`config.mk`:
```
export PLATFORM = asap7
export DESIGN_NAME = ex_mem_skid_flat
export DESIGN_NICKNAME = d
export VERILOG_FILES = /design/src/rtl/ex_mem_skid_if.sv /design/src/rtl/ex_mem_skid.sv /design/src/flat_wrapper.sv
export SDC_FILE = /design/constraint.sdc
export NUM_CORES = 1
export LEC_CHECK = 0
export BUFFER_PORTS_ARGS = -buffer_cell BUFx2_ASAP7_75t_R
export CORE_ASPECT_RATIO = 1.5
export CORE_MARGIN = 1.2
export CORE_UTILIZATION = 45
export CORNER = BC
export DETAILED_ROUTE_END_ITERATION = 6
export MAX_ROUTING_LAYER = M5
export PLACE_DENSITY_LB_ADDON = 0.15
export SETUP_SLACK_MARGIN = 2.0
export SLEW_MARGIN = 10
export SYNTH_ARGS = -nofsm -noshare
export SYNTH_HDL_FRONTEND = slang
export SYNTH_SLANG_ARGS = --single-unit
```
`constraint.sdc`:
```
# times in ps, capacitances in fF
create_clock -name clk -period 270 [get_ports clk]
set_clock_uncertainty 15 [all_clocks]
set_input_delay 54 -clock clk [delete_from_list [all_inputs] [get_ports clk]]
set_output_delay 54 -clock clk [all_outputs]
set_load 5 [all_outputs]
```
`src/rtl/ex_mem_skid_if.sv`:
```
// EX -> MEM stage bus: upstream handshake plus payload, downstream handshake
// plus registered payload, and the pipeline flush request.
interface ex_mem_skid_if #(
  parameter int XLEN    = 64,
  parameter int RADDR_W = 5
);
  logic               in_valid;
  logic               in_ready;
  logic               flush;
  logic [XLEN-1:0]    result_i;
  logic [XLEN-1:0]    wdata_i;
  logic [RADDR_W-1:0] reg_write_addr_i;
  logic               reg_write_enable_i;
  logic               mem_valid_i;
  logic               mem_rw_i;
  logic [1:0]         mem_size_i;

  logic               out_valid;
  logic               out_ready;
  logic [XLEN-1:0]    result_o;
  logic [XLEN-1:0]    wdata_o;
  logic [RADDR_W-1:0] reg_write_addr_o;
  logic               reg_write_enable_o;
  logic               mem_valid_o;
  logic               mem_rw_o;
  logic [1:0]         mem_size_o;

  // Pipeline side that drives EX payloads and consumes MEM payloads.
  modport master (
    output in_valid, flush, result_i, wdata_i, reg_write_addr_i,
           reg_write_enable_i, mem_valid_i, mem_rw_i, mem_size_i, out_ready,
    input  in_ready, out_valid, result_o, wdata_o, reg_write_addr_o,
           reg_write_enable_o, mem_valid_o, mem_rw_o, mem_size_o
  );

  // The skid buffer itself.
  modport slave (
    input  in_valid, flush, result_i, wdata_i, reg_write_addr_i,
           reg_write_enable_i, mem_valid_i, mem_rw_i, mem_size_i, out_ready,
    output in_ready, out_valid, result_o, wdata_o, reg_write_addr_o,
           reg_write_enable_o, mem_valid_o, mem_rw_o, mem_size_o
  );
endinterface

```
`src/rtl/ex_mem_skid.sv`:
```
// EX/MEM pipeline register built as a 2-entry skid buffer. The main entry
// drives the outputs; the skid entry catches the one payload that can arrive
// while the MEM side stalls, so in_ready can come straight from a flop.
module ex_mem_skid #(
  parameter int XLEN    = 64,
  parameter int RADDR_W = 5
) (
  input  logic         clk,
  input  logic         rst,
  ex_mem_skid_if.slave bus
);
  // Payload packed as {result, wdata, addr, we, mem_valid, rw, size}.
  localparam int PW = 2 * XLEN + RADDR_W + 5;

  typedef enum logic [1:0] {EMPTY, ONE, TWO} state_t;

  state_t          state_reg;
  state_t          state_next;
  logic [PW-1:0]   main_reg;
  logic [PW-1:0]   skid_reg;
  logic [PW-1:0]   in_payload;
  logic            in_ready_reg;
  logic            out_valid;
  logic            accept;
  logic            consume;
  logic            main_we;
  logic            main_mv;

  assign in_payload = {bus.result_i, bus.wdata_i, bus.reg_write_addr_i,
                       bus.reg_write_enable_i, bus.mem_valid_i,
                       bus.mem_rw_i, bus.mem_size_i};

  assign out_valid = (state_reg != EMPTY);
  assign accept    = bus.in_valid & in_ready_reg;
  assign consume   = out_valid & bus.out_ready;

  assign {bus.result_o, bus.wdata_o, bus.reg_write_addr_o, main_we, main_mv,
          bus.mem_rw_o, bus.mem_size_o} = main_reg;

  // Enables are qualified by validity; data bits simply hold when invalid.
  assign bus.out_valid          = out_valid;
  assign bus.in_ready           = in_ready_reg;
  assign bus.reg_write_enable_o = main_we & out_valid;
  assign bus.mem_valid_o        = main_mv & out_valid;

  // Next-state decode; needed ahead of the edge so in_ready can be registered.
  always_comb begin
    state_next = state_reg;
    if (bus.flush) begin
      state_next = EMPTY;
    end else begin
      case (state_reg)
        EMPTY:   if (accept) state_next = ONE;
        ONE: begin
          if (accept && !consume)      state_next = TWO;
          else if (!accept && consume) state_next = EMPTY;
        end
        TWO:     if (consume) state_next = ONE;
        default: state_next = EMPTY;
      endcase
    end
  end

  // State, ready flag and both payload entries; flush drops any offered payload.
  always_ff @(posedge clk) begin
    if (rst) begin
      state_reg    <= EMPTY;
      in_ready_reg <= 1'b1;
      main_reg     <= '0;
      skid_reg     <= '0;
    end else begin
      state_reg    <= state_next;
      in_ready_reg <= (state_next != TWO);
      if (!bus.flush) begin
        case (state_reg)
          EMPTY: if (accept) main_reg <= in_payload;
          ONE: begin
            if (accept && consume) main_reg <= in_payload;
            else if (accept)       skid_reg <= in_payload;
          end
          TWO:   if (consume) main_reg <= skid_reg;
          default: ;
        endcase
      end
    end
  end
endmodule

```
`src/flat_wrapper.sv`:
```
// flat-port wrapper written by rule: the top's interface ports become plain ports
module ex_mem_skid_flat 
#(
  parameter int XLEN    = 64,
  parameter int RADDR_W = 5
)
  (clk, rst, bus_in_valid, bus_flush, bus_result_i, bus_wdata_i, bus_reg_write_addr_i, bus_reg_write_enable_i, bus_mem_valid_i, bus_mem_rw_i, bus_mem_size_i, bus_out_ready, bus_in_ready, bus_out_valid, bus_result_o, bus_wdata_o, bus_reg_write_addr_o, bus_reg_write_enable_o, bus_mem_valid_o, bus_mem_rw_o, bus_mem_size_o);
  ex_mem_skid_if #(.XLEN(XLEN), .RADDR_W(RADDR_W)) bus_i ();
  input  logic clk;
  input  logic rst;
  input wire logic [$bits(bus_i.in_valid)-1:0] bus_in_valid;
  input wire logic [$bits(bus_i.flush)-1:0] bus_flush;
  input wire logic [$bits(bus_i.result_i)-1:0] bus_result_i;
  input wire logic [$bits(bus_i.wdata_i)-1:0] bus_wdata_i;
  input wire logic [$bits(bus_i.reg_write_addr_i)-1:0] bus_reg_write_addr_i;
  input wire logic [$bits(bus_i.reg_write_enable_i)-1:0] bus_reg_write_enable_i;
  input wire logic [$bits(bus_i.mem_valid_i)-1:0] bus_mem_valid_i;
  input wire logic [$bits(bus_i.mem_rw_i)-1:0] bus_mem_rw_i;
  input wire logic [$bits(bus_i.mem_size_i)-1:0] bus_mem_size_i;
  input wire logic [$bits(bus_i.out_ready)-1:0] bus_out_ready;
  output wire logic [$bits(bus_i.in_ready)-1:0] bus_in_ready;
  output wire logic [$bits(bus_i.out_valid)-1:0] bus_out_valid;
  output wire logic [$bits(bus_i.result_o)-1:0] bus_result_o;
  output wire logic [$bits(bus_i.wdata_o)-1:0] bus_wdata_o;
  output wire logic [$bits(bus_i.reg_write_addr_o)-1:0] bus_reg_write_addr_o;
  output wire logic [$bits(bus_i.reg_write_enable_o)-1:0] bus_reg_write_enable_o;
  output wire logic [$bits(bus_i.mem_valid_o)-1:0] bus_mem_valid_o;
  output wire logic [$bits(bus_i.mem_rw_o)-1:0] bus_mem_rw_o;
  output wire logic [$bits(bus_i.mem_size_o)-1:0] bus_mem_size_o;
  assign bus_i.in_valid = bus_in_valid;
  assign bus_i.flush = bus_flush;
  assign bus_i.result_i = bus_result_i;
  assign bus_i.wdata_i = bus_wdata_i;
  assign bus_i.reg_write_addr_i = bus_reg_write_addr_i;
  assign bus_i.reg_write_enable_i = bus_reg_write_enable_i;
  assign bus_i.mem_valid_i = bus_mem_valid_i;
  assign bus_i.mem_rw_i = bus_mem_rw_i;
  assign bus_i.mem_size_i = bus_mem_size_i;
  assign bus_i.out_ready = bus_out_ready;
  assign bus_in_ready = bus_i.in_ready;
  assign bus_out_valid = bus_i.out_valid;
  assign bus_result_o = bus_i.result_o;
  assign bus_wdata_o = bus_i.wdata_o;
  assign bus_reg_write_addr_o = bus_i.reg_write_addr_o;
  assign bus_reg_write_enable_o = bus_i.reg_write_enable_o;
  assign bus_mem_valid_o = bus_i.mem_valid_o;
  assign bus_mem_rw_o = bus_i.mem_rw_o;
  assign bus_mem_size_o = bus_i.mem_size_o;
  ex_mem_skid #(.XLEN(XLEN), .RADDR_W(RADDR_W)) u_core (.clk(clk), .rst(rst), .bus(bus_i));
endmodule
```
# Word level (Yosys, flattened, before mapping)

Index checks and enable logic that the tools add are counted.

Flip-flop bits (word level): 279
Bits of input ports: 143
Output and inout port bits: 140

Equality and inequality tests: 6
Muxes and demuxes: 10
Bitwise operators: 6
Reductions and logical operators: 10

Operators with widths:

| operator                                                                 | number |
|---|---|
| 138-bit 2-to-1 mux                                                       | 3 |
| 138-bit case mux with 3 select lines                                     | 1 |
| 2-bit 2-to-1 mux                                                         | 5 |
| 2-bit by 1-bit inequality test with 1-bit output (second input constant) | 3 |
| 2-bit case mux with 3 select lines                                       | 1 |
| 5-bit AND reduction                                                      | 1 |
| 1-bit AND                                                                | 4 |
| 4-bit AND reduction                                                      | 1 |
| 1-bit logical AND                                                        | 3 |
| 3-bit nonzero test                                                       | 1 |
| 2-bit by 1-bit == test with 1-bit output (second input constant)         | 1 |
| 2-bit == test (second input constant)                                    | 1 |
| 1-bit logical NOT                                                        | 2 |
| 2-bit logical NOT                                                        | 1 |
| 2-bit inequality test (second input constant)                            | 1 |
| 1-bit inverter                                                           | 2 |
| 2-bit nonzero test                                                       | 1 |

# Logic depth before layout (Yosys ltp)

Gate-level depths: netlist of the first run.

Depth after elaboration: 8
Depth in mapped cells: 8
Gate-level depth less buffers: 4

# Worst setup path after synthesis of the first run

No wires, ideal clock.

Path type: reg-to-output
Start: register u_core.state_reg[0]
End: output bus_mem_valid_o
Arrival time: 149.8 ps
Slack: 51.2 ps
Stages on the path, launching flop included: 6
Cell sequence: DFFHQNx1 BUFx6f BUFx2 BUFx2 NAND2x1 AND2x2

Longest elaborated chain between the ends: 2

Ends and longest elaborated chain:

| element                 | line               | text |
|---|---|---|
| start, declared         | ex_mem_skid.sv:17  | `state_t state_reg;` |
| start signal, assigned  | ex_mem_skid.sv:72  | `state_reg <= state_next;` |
| 2-bit nonzero test      | ex_mem_skid.sv:33  | `assign out_valid = (state_reg != EMPTY);` |
| named net bus_out_valid | flat_wrapper.sv:22 | `output wire logic [$bits(bus_i.out_valid)-1:0] bus_out_valid;` |
| 1-bit AND               | ex_mem_skid.sv:44  | `assign bus.mem_valid_o = main_mv & out_valid;` |
| end, declared           | flat_wrapper.sv:27 | `output wire logic [$bits(bus_i.mem_valid_o)-1:0] bus_mem_valid_o;` |

The timed path passes the listed nets, and every way through them passes these cells.

# Worst setup path after layout of the first run

Start: register u_core.state_reg[0]
End: output bus_reg_write_enable_o

Longest elaborated chain between the ends: 2

Ends and longest elaborated chain:

| element            | line               | text |
|---|---|---|
| 2-bit nonzero test | ex_mem_skid.sv:33  |  |
| 1-bit AND          | ex_mem_skid.sv:43  | `assign bus.reg_write_enable_o = main_we & out_valid;` |
| end, declared      | flat_wrapper.sv:26 | `output wire logic [$bits(bus_i.reg_write_enable_o)-1:0] bus_reg_write_enable_o;` |

No other way between the ends.

==> flow_summary.ini, run 1 <==
[logic_synthesis]
synthesis.area_um2 = 219.4
synth_flop_cell = DFFHQNx1
syn_nets = 1854
synth.distinct_cells = 23
synth-seq-area-share_pct = 37.08
synth_cells = 1711
synth.avg_cell_area_um2 = 0.1282
async_flop_share_pct = 0
ys_ff_latch = 279
ys_warn_count = 1

[critical_path]
max_stage_delay_ps = 61
crit_arrival_ps = 188
crit_cells = 3
path_cells = NAND2x1, AND2x2, BUFx2
start_kind = flop
worst_path_max_delay_cell = DFFHQNx3
critPathKind = flop to output pin
cp-end-kind = output pin
cp_top_family = flip-flops
required_ps = 201
crit_buf_inv = 1
path_max_fanout = 9
ff2ff_path_depth = 5

[status]
status = finished, final reports clean

[cts]
cts_tree = done
clkLatencyLatePin_ps = 66
post_cts_resized = 0
path_clk_slew_ps = 22
cts-buffers-inserted = 15
cts_max_path_buffers = 3
root_buffer = BUFx8
clkSinkCount = 279
cts_max_level = 1

[place]
place_ws_ps = 16.56
port_buffers = 282
dp_hpwl_um = 3197
gp_congestion = 0.5703

[min_path]
worstHoldPathCells = 3
hold_class = input pin to flop

[die]
rows = 99
die_w_um = 20.43
start_util_pct = 45.65
core_region_area_um2 = 480.7
die_y_um = 29.44
dieArea_um2 = 601.5
pin_count = 283

[route]
vias = 15235
wl_per_cell_um = 2.316
drt_wl_total_um = 4912
vias_per_cell = 7.183
wl_m3_um = 2289
drt-m2-wl_um = 2043
drt_pass1_iterations = 4
ant_nets = 0
route.detailed.drc = 0
dr_wl_m4_um = 438
drtIter0Drc = 319

[timing]
hold_viol_final = 0
setup_slack_ps = 12.74
slew_violations = 0
fmax_mhz = 3887
slew-limit-headroom_pct = 44.15
setup_viol = 0
finalCriticalPeriod_ps = 257.3
fin_setup_tns_ps = 0
rsz0062_at_grt = no
worstMarginPinSlew_ps = 178.7
min_period_over_period_pct = 95.28

[final_layout]
layout-drive-gt1-share_pct = 41.65
nets = 2058
mostFrequentLayoutCells = 430 x BUFx2, 280 x INVx1, 278 x DFFHQNx1
layout_commonest_cell = BUFx2
syn_to_final_growth_pct = 11.52
final_core_util_pct = 50.91
antenna_cells = 0

[flow_run]
maxCapViolCount = 0

[power_and_ir_drop]
power_leakage_nw = 148.7
ir_drop_mv = 5.598
power_mw = 3.332
powerDensity_nw_per_um2 = 13620

[grt]
grt_pass1_wl_um = 7567
grt_pass1_vias = 14142
grt_max_degree = 139
grt.total_usage_pct = 12.40
overflow = 0
## path summary, 6_finish.rpt
check,startpoint,to,slack [ps]
setup / recovery,u_core.state_reg[0],bus_reg_write_enable_o,13
hold / removal,bus_result_i[31],u_core.skid_reg[105],4
setup reg to reg,u_core.state_reg[0],u_core.skid_reg[121],16
hold reg to reg,u_core.main_reg[21],u_core.main_reg[21],35
## metal layers
metal  part of all wire (%)  global-route usage, %
M7                        0                      -
M6                        0                      -
M5                      2.9                  1.948
M4                      8.9                  2.523
M3                       47                  19.00
M2                       42                  22.90
## tightest hold or removal path, stage by stage
cell and delay, ps:
BUFx2 10, BUFx2 13, OA211x2 21
## synth_stat cells (3+ instances only)
library cell | count | share of area [%]
BUFx6f | 5 | 0.33
AND4x1 | 137 | 6.4
DFFHQNx1 | 279 | 37
BUFx12f | 11 | 1.3
OA211x2 | 138 | 7.3
BUFx4f | 13 | 0.69
BUFx2 | 259 | 8.6
AND3x1 | 138 | 5.5
INVx1 | 281 | 5.6
NAND2x1 | 142 | 5.7
AO21x1 | 141 | 5.6
OR3x1 | 3 | 0.12
BUFx3 | 14 | 0.56
AO31x2 | 137 | 15
## logic make-up (layout without fill, tap and decap cells)
logic type	after synthesis	count (layout)	share of synthesized area (%)
AO/OA/AOI/OAI	420	420	27.78
AND/OR/NAND/NOR	428	428	18.01
buffers and inverters	584	796	17.13
flip-flops	279	279	37.08
## final cells by class
cell class | instances | area, um2
clock inverters | 3 | 0.2187
multi-input cells | 848 | 100.6
fillers | 2414 | 235.9
well taps | 198 | 5.774
flip-flops and latches | 279 | 81.39
repair buffers | 489 | 38.72
clock buffers | 22 | 5.570
inverters | 282 | 12.39
## where the power goes
| group | switching (mW) | total [mW] | internal, mW |
|---|---|---|---|
| clock network | 0.548 | 1.13 | 0.580 |
| registers | 0.0216 | 1.65 | 1.63 |
| logic | 0.309 | 0.550 | 0.241 |
| total | 0.878 | 3.33 | 2.45 |
## metrics by stage
stage,cells,cell area (um2),hold slack [ps]
2_1_floorplan,1711,219.4,33.12
3_3_place_gp,1952,228.4,34.62
3_5_place_dp,1952,228.4,34.25
4_1_cts,2120,244.6,2.018
5_1_grt,2121,244.7,0.4148
6_report,2121,244.7,4.270
## repair_timing
action                    in CTS  in global routing
hold buffers                 143                  1
hold endpoints to repair     154                  1
setup buffers                  0                  0
Note: power is estimated with default switching activity, not from simulation.
==> run 2: changes to the inputs <==
Settings changed: MAX_ROUTING_LAYER M5 to default, PLACE_DENSITY from default to 0.7, PLACE_DENSITY_LB_ADDON 0.15 to default.
Clock period 270 ps to 230 ps, I/O delays scaled along.
==> flow_summary.ini, run 2 (synthesized netlist as in run 1, its figures left out) <==
[critical_path]
crit_buf_inv = 3
cp_top_family = simple AND/OR/NAND/NOR gates
critPathKind = flop to flop
crit_top_cell = BUFx6f
path_cells = BUFx6f, OR2x2, OR5x2, BUFx6f, BUFx12f, NAND2x1, OA211x2
path_max_fanout = 11
start_kind = flop
worst_path_max_delay_cell = DFFHQNx3
required_ps = 268
crit_arrival_ps = 283
cp-end-kind = flop
max_stage_delay_ps = 56

[final_layout]
final_core_util_pct = 56.70
fin_area_um2 = 272.5
layout_commonest_cell = BUFx2
antenna_cells = 0
nets = 2280
mostFrequentLayoutCells = 565 x BUFx2, 280 x INVx1, 278 x DFFHQNx1
syn_to_final_growth_pct = 24.19
layout-drive-gt1-share_pct = 48.18

[cts]
cts-buffers-inserted = 15
cts_max_path_buffers = 3
root_buffer = BUFx8
cts_max_level = 1
clkLatencyLatePin_ps = 64
path_clk_slew_ps = 18
clkSinkCount = 279
cts_tree = done

[route]
drt_pass1_iterations = 4
highest_layer = M5
drtIter0Drc = 364
wl_m3_um = 2701
drt-m2-wl_um = 1944
vias = 16647
dr_wl_m4_um = 565
ant_nets = 0
vias_per_cell = 7.108
wl_per_cell_um = 2.287
route.detailed.drc = 0
drt_wl_total_um = 5355

[grt]
grt_pass1_wl_um = 7832
grt_pass1_vias = 15460
grt_max_degree = 74
grt.total_usage_pct = 9.792
overflow = 0

[place]
place_ws_ps = -13.49
dpl_cell_area_um2 = 233.5
port_buffers = 282
dp_hpwl_um = 3383
gp_congestion = 0.5523

[die]
core_region_area_um2 = 480.7
die_y_um = 29.44
pin_count = 283
start_util_pct = 45.65
dieArea_um2 = 601.5
rows = 99
die_w_um = 20.43

[power_and_ir_drop]
ir_drop_mv = 7.121
power_leakage_nw = 182.1
power_mw = 4.107
powerDensity_nw_per_um2 = 15070

[timing]
slew_violations = 0
min_period_over_period_pct = 106.6
hold_viol_final = 0
worstMarginPinSlew_ps = 141.4
setup_viol = 217
finalCriticalPeriod_ps = 245.2
slew-limit-headroom_pct = 55.80
rsz0062_at_grt = yes
setup_slack_ps = -15.19
fmax_mhz = 4079

[min_path]
hold_class = input pin to flop

[status]
status = complete, but fails checks
violations = setup timing

[flow_run]
maxCapViolCount = 0
run 2: cell types whose count changed in the layout (fill, tap and decap cells not counted), sizes merged:
cell,before,now
BUF,511,734
INV,285,283
run 2: routing by layer:
metal	track usage, %	up-vias
M7	0	-
M6	0	0
M5	1.928	0
M4	2.992	131
M3	21.03	996
M2	21.45	8992
M1	-	6528
run 2: layout make-up:
type | instances | area, um2
Clock buffer | 23 | 5.963
Clock inverter | 1 | 0.1166
Fill cell | 2199 | 208.1
Inverter | 282 | 12.39
Multi-Input combinational cell | 848 | 101.4
Sequential cell | 279 | 81.39
Tap cell | 198 | 5.774
Timing Repair Buffer | 711 | 65.48
run 2: where the power goes:
group	leakage, nW	internal, mW	switching, mW
sequential	45.8	1.92	0.0257
combinational	130	0.391	0.402
clock	5.97	0.731	0.642
run 2: through the flow:
step / cells / hold slack, ps / TNS [ps]
6_report: 2342 / 6.542 / -1902
3_5_place_dp: 1991 / 33.85 / -1398
2_1_floorplan: 1711 / 26.26 / 0
3_3_place_gp: 1991 / 34.42 / -1002
5_1_grt: 2342 / 3.418 / -3202
4_1_cts: 2312 / 0.02558 / -1080
run 2: worst reg2reg max path: stages (launching register included):
cell and delay [ps]:
DFFHQNx3 56, BUFx6f 19, OR2x2 18, OR5x2 46
BUFx6f 23, BUFx12f 25, NAND2x1 13, OA211x2 20
run 2: what timing repair did:
action | in CTS | in global routing
pin swaps | 6 | 62
hold buffers | 282 | 1
hold endpoints to repair | 279 | 1
gates cloned | 5 | 22
gates resized for setup | 54 | 101
setup buffers | 10 | 12
setup endpoints to repair | 136 | 270
run 2: final timing paths:
check / endpoint / slack, ps / depth (start not counted) / from
max: u_core.skid_reg[37] / -15 / 7 / u_core.state_reg[0]
min reg2reg: u_core.main_reg[93] / 35 / 3 / u_core.main_reg[93]
min: u_core.main_reg[33] / 7 / 4 / bus_wdata_i[23]
max reg2reg: u_core.skid_reg[37] / -15 / 7 / u_core.state_reg[0]
==> run 3: changes to the inputs <==
Settings changed: TNS_END_PERCENT from default to 1.
==> flow_summary.ini, run 3 (synthesized netlist as in run 1, its figures left out) <==
[status]
status = complete, but fails checks
violations = setup timing

[power_and_ir_drop]
switching_share_pct = 25.89
seqPwrFrac_pct = 48.0
power.internal_mw = 2.998
power_leakage_nw = 171.5
p_comb_share_pct = 18.2
power_mw = 4.045
ir_drop_mv = 7.074
power_switching_mw = 1.047
p_clk_share_pct = 33.8
powerDensity_nw_per_um2 = 15280

[critical_path]
crit_arrival_ps = 286
start_kind = flop
required_ps = 270
cp-end-kind = flop
critPathKind = flop to flop
path_max_fanout = 8

[die]
start_util_pct = 45.65
die_w_um = 20.43
rows = 99
core_region_area_um2 = 480.7
pin_count = 283
dieArea_um2 = 601.5
die_y_um = 29.44

[route]
drtIter0Drc = 391
drt-m2-wl_um = 1879
dr_wl_m4_um = 537
drt_pass1_iterations = 4
drt_wl_total_um = 5073
vias_per_cell = 7.022
vias = 16255
route.detailed.drc = 0
wl_per_cell_um = 2.191
ant_nets = 0
wl_m3_um = 2514

[grt]
grt_pass1_vias = 15393
m3_usage_pct = 20.76
overflow = 0
use_m4_pct = 2.934
use_m2_pct = 21.45
grt_max_degree = 74
grt_pass1_wl_um = 7772
grt-busiest-layer = M2
grt.total_usage_pct = 9.717

[cts]
root_buffer = BUFx8
path_clk_slew_ps = 18
cts_max_path_buffers = 3
cts-buffers-inserted = 15
clkLatencyLatePin_ps = 64
clkSinkCount = 279
cts_tree = done
cts_max_level = 1

[place]
dpl_cell_area_um2 = 233.5
dp_hpwl_um = 3383
gp_congestion = 0.5523
port_buffers = 282

[final_layout]
fin_area_um2 = 264.7
multi_input_area_um2 = 100.8
layout-drive-gt1-share_pct = 47.05
syn_to_final_growth_pct = 20.63
layout_commonest_cell = BUFx2
antenna_cells = 0
seq_area_um2 = 81.39
nets = 2253
mostFrequentLayoutCells = 565 x BUFx2, 280 x INVx1, 278 x DFFHQNx1
fillers = 2244
final_core_util_pct = 55.07

[min_path]
hold_class = input pin to flop

[timing]
setup_viol = 237
worstMarginPinSlew_ps = 120.1
slew_violations = 0
finalCriticalPeriod_ps = 246.2
min_period_over_period_pct = 107.0
rsz0062_at_grt = yes
slew-limit-headroom_pct = 62.45
holdWs_ps = 7.361
fin_setup_tns_ps = -1783
hold_viol_final = 0
fmax_mhz = 4062
setup_slack_ps = -16.18

[flow_run]
maxCapViolCount = 0
## run 3: cell count changes in the layout (fill, tap and decap cells not counted)
| cell | delta |
|---|---|
| BUFx10 | +2 |
| BUFx12f | -28 |
| BUFx16f | -1 |
| BUFx4f | -2 |
| BUFx5 | +1 |
| BUFx6f | +1 |
| NAND2x1 | +10 |
| NAND2x2 | -10 |
## run 3: routing by layer
layer,vias to the layer above,share of wire [%]
M7,-,0
M6,0,0
M5,0,2.8
M4,126,11
M3,930,50
M2,8725,37
M1,6474,-
## run 3: timing repair
action / 4_1_cts / 5_1_grt
setup buffers: 3 / 6
gates resized for setup: 41 / 26
endpoints found under the hold margin: 279 / 1
pin swaps: 4 / 47
hold buffers: 282 / 1
setup endpoints to repair: 136 / 274
gates cloned: 1 / 8
## run 3: path summary, 6_finish.rpt
| path | from | endpoint | slack [ps] | cells after the start |
|---|---|---|---|---|
| setup reg to reg | u_core.state_reg[0] | u_core.skid_reg[69] | -16 | 8 |
| hold reg to reg | u_core.main_reg[87] | u_core.main_reg[87] | 35 | 3 |
| hold / removal | bus_wdata_i[23] | u_core.main_reg[33] | 7 | 4 |
| setup / recovery | u_core.state_reg[0] | u_core.skid_reg[69] | -16 | 8 |
## run 3: layout make-up
type                            count  share of cell area (%)
Multi-Input combinational cell    848                   38.09
Sequential cell                   279                   30.75
Timing Repair Buffer              684                   22.00
Inverter                          282                   4.682
Clock buffer                       23                   2.253
Tap cell                          198                   2.181
Clock inverter                      1                 0.04406
## run 3: stage by stage
stage	instances	setup slack, ps
CTS	2301	-11.82
detailed placement	1991	-13.49
floorplan	1711	16.65
global route	2315	-21.69
global placement	1991	-11.23
finish	2315	-16.18
## run 3: worst max-delay path, cell delays in order (launching register included)
cell,delay [ps]
DFFHQNx3,52
BUFx6f,16
OR2x2,17
OR5x2,46
BUFx6f,19
BUFx12f,14
BUFx12f,19
NAND2x1,8
OA211x2,20
## run 3: power by group through the flow
stage | Sequential [mW] | Clock, mW | Combinational, mW
2_1_floorplan | 2.00 | 0 | 0.488
3_3_place_gp | 2.00 | 0 | 0.607
3_5_place_dp | 2.00 | 0 | 0.611
4_1_cts | 1.94 | 1.39 | 0.730
5_1_grt | 1.94 | 1.44 | 0.766
6_report | 1.94 | 1.37 | 0.737
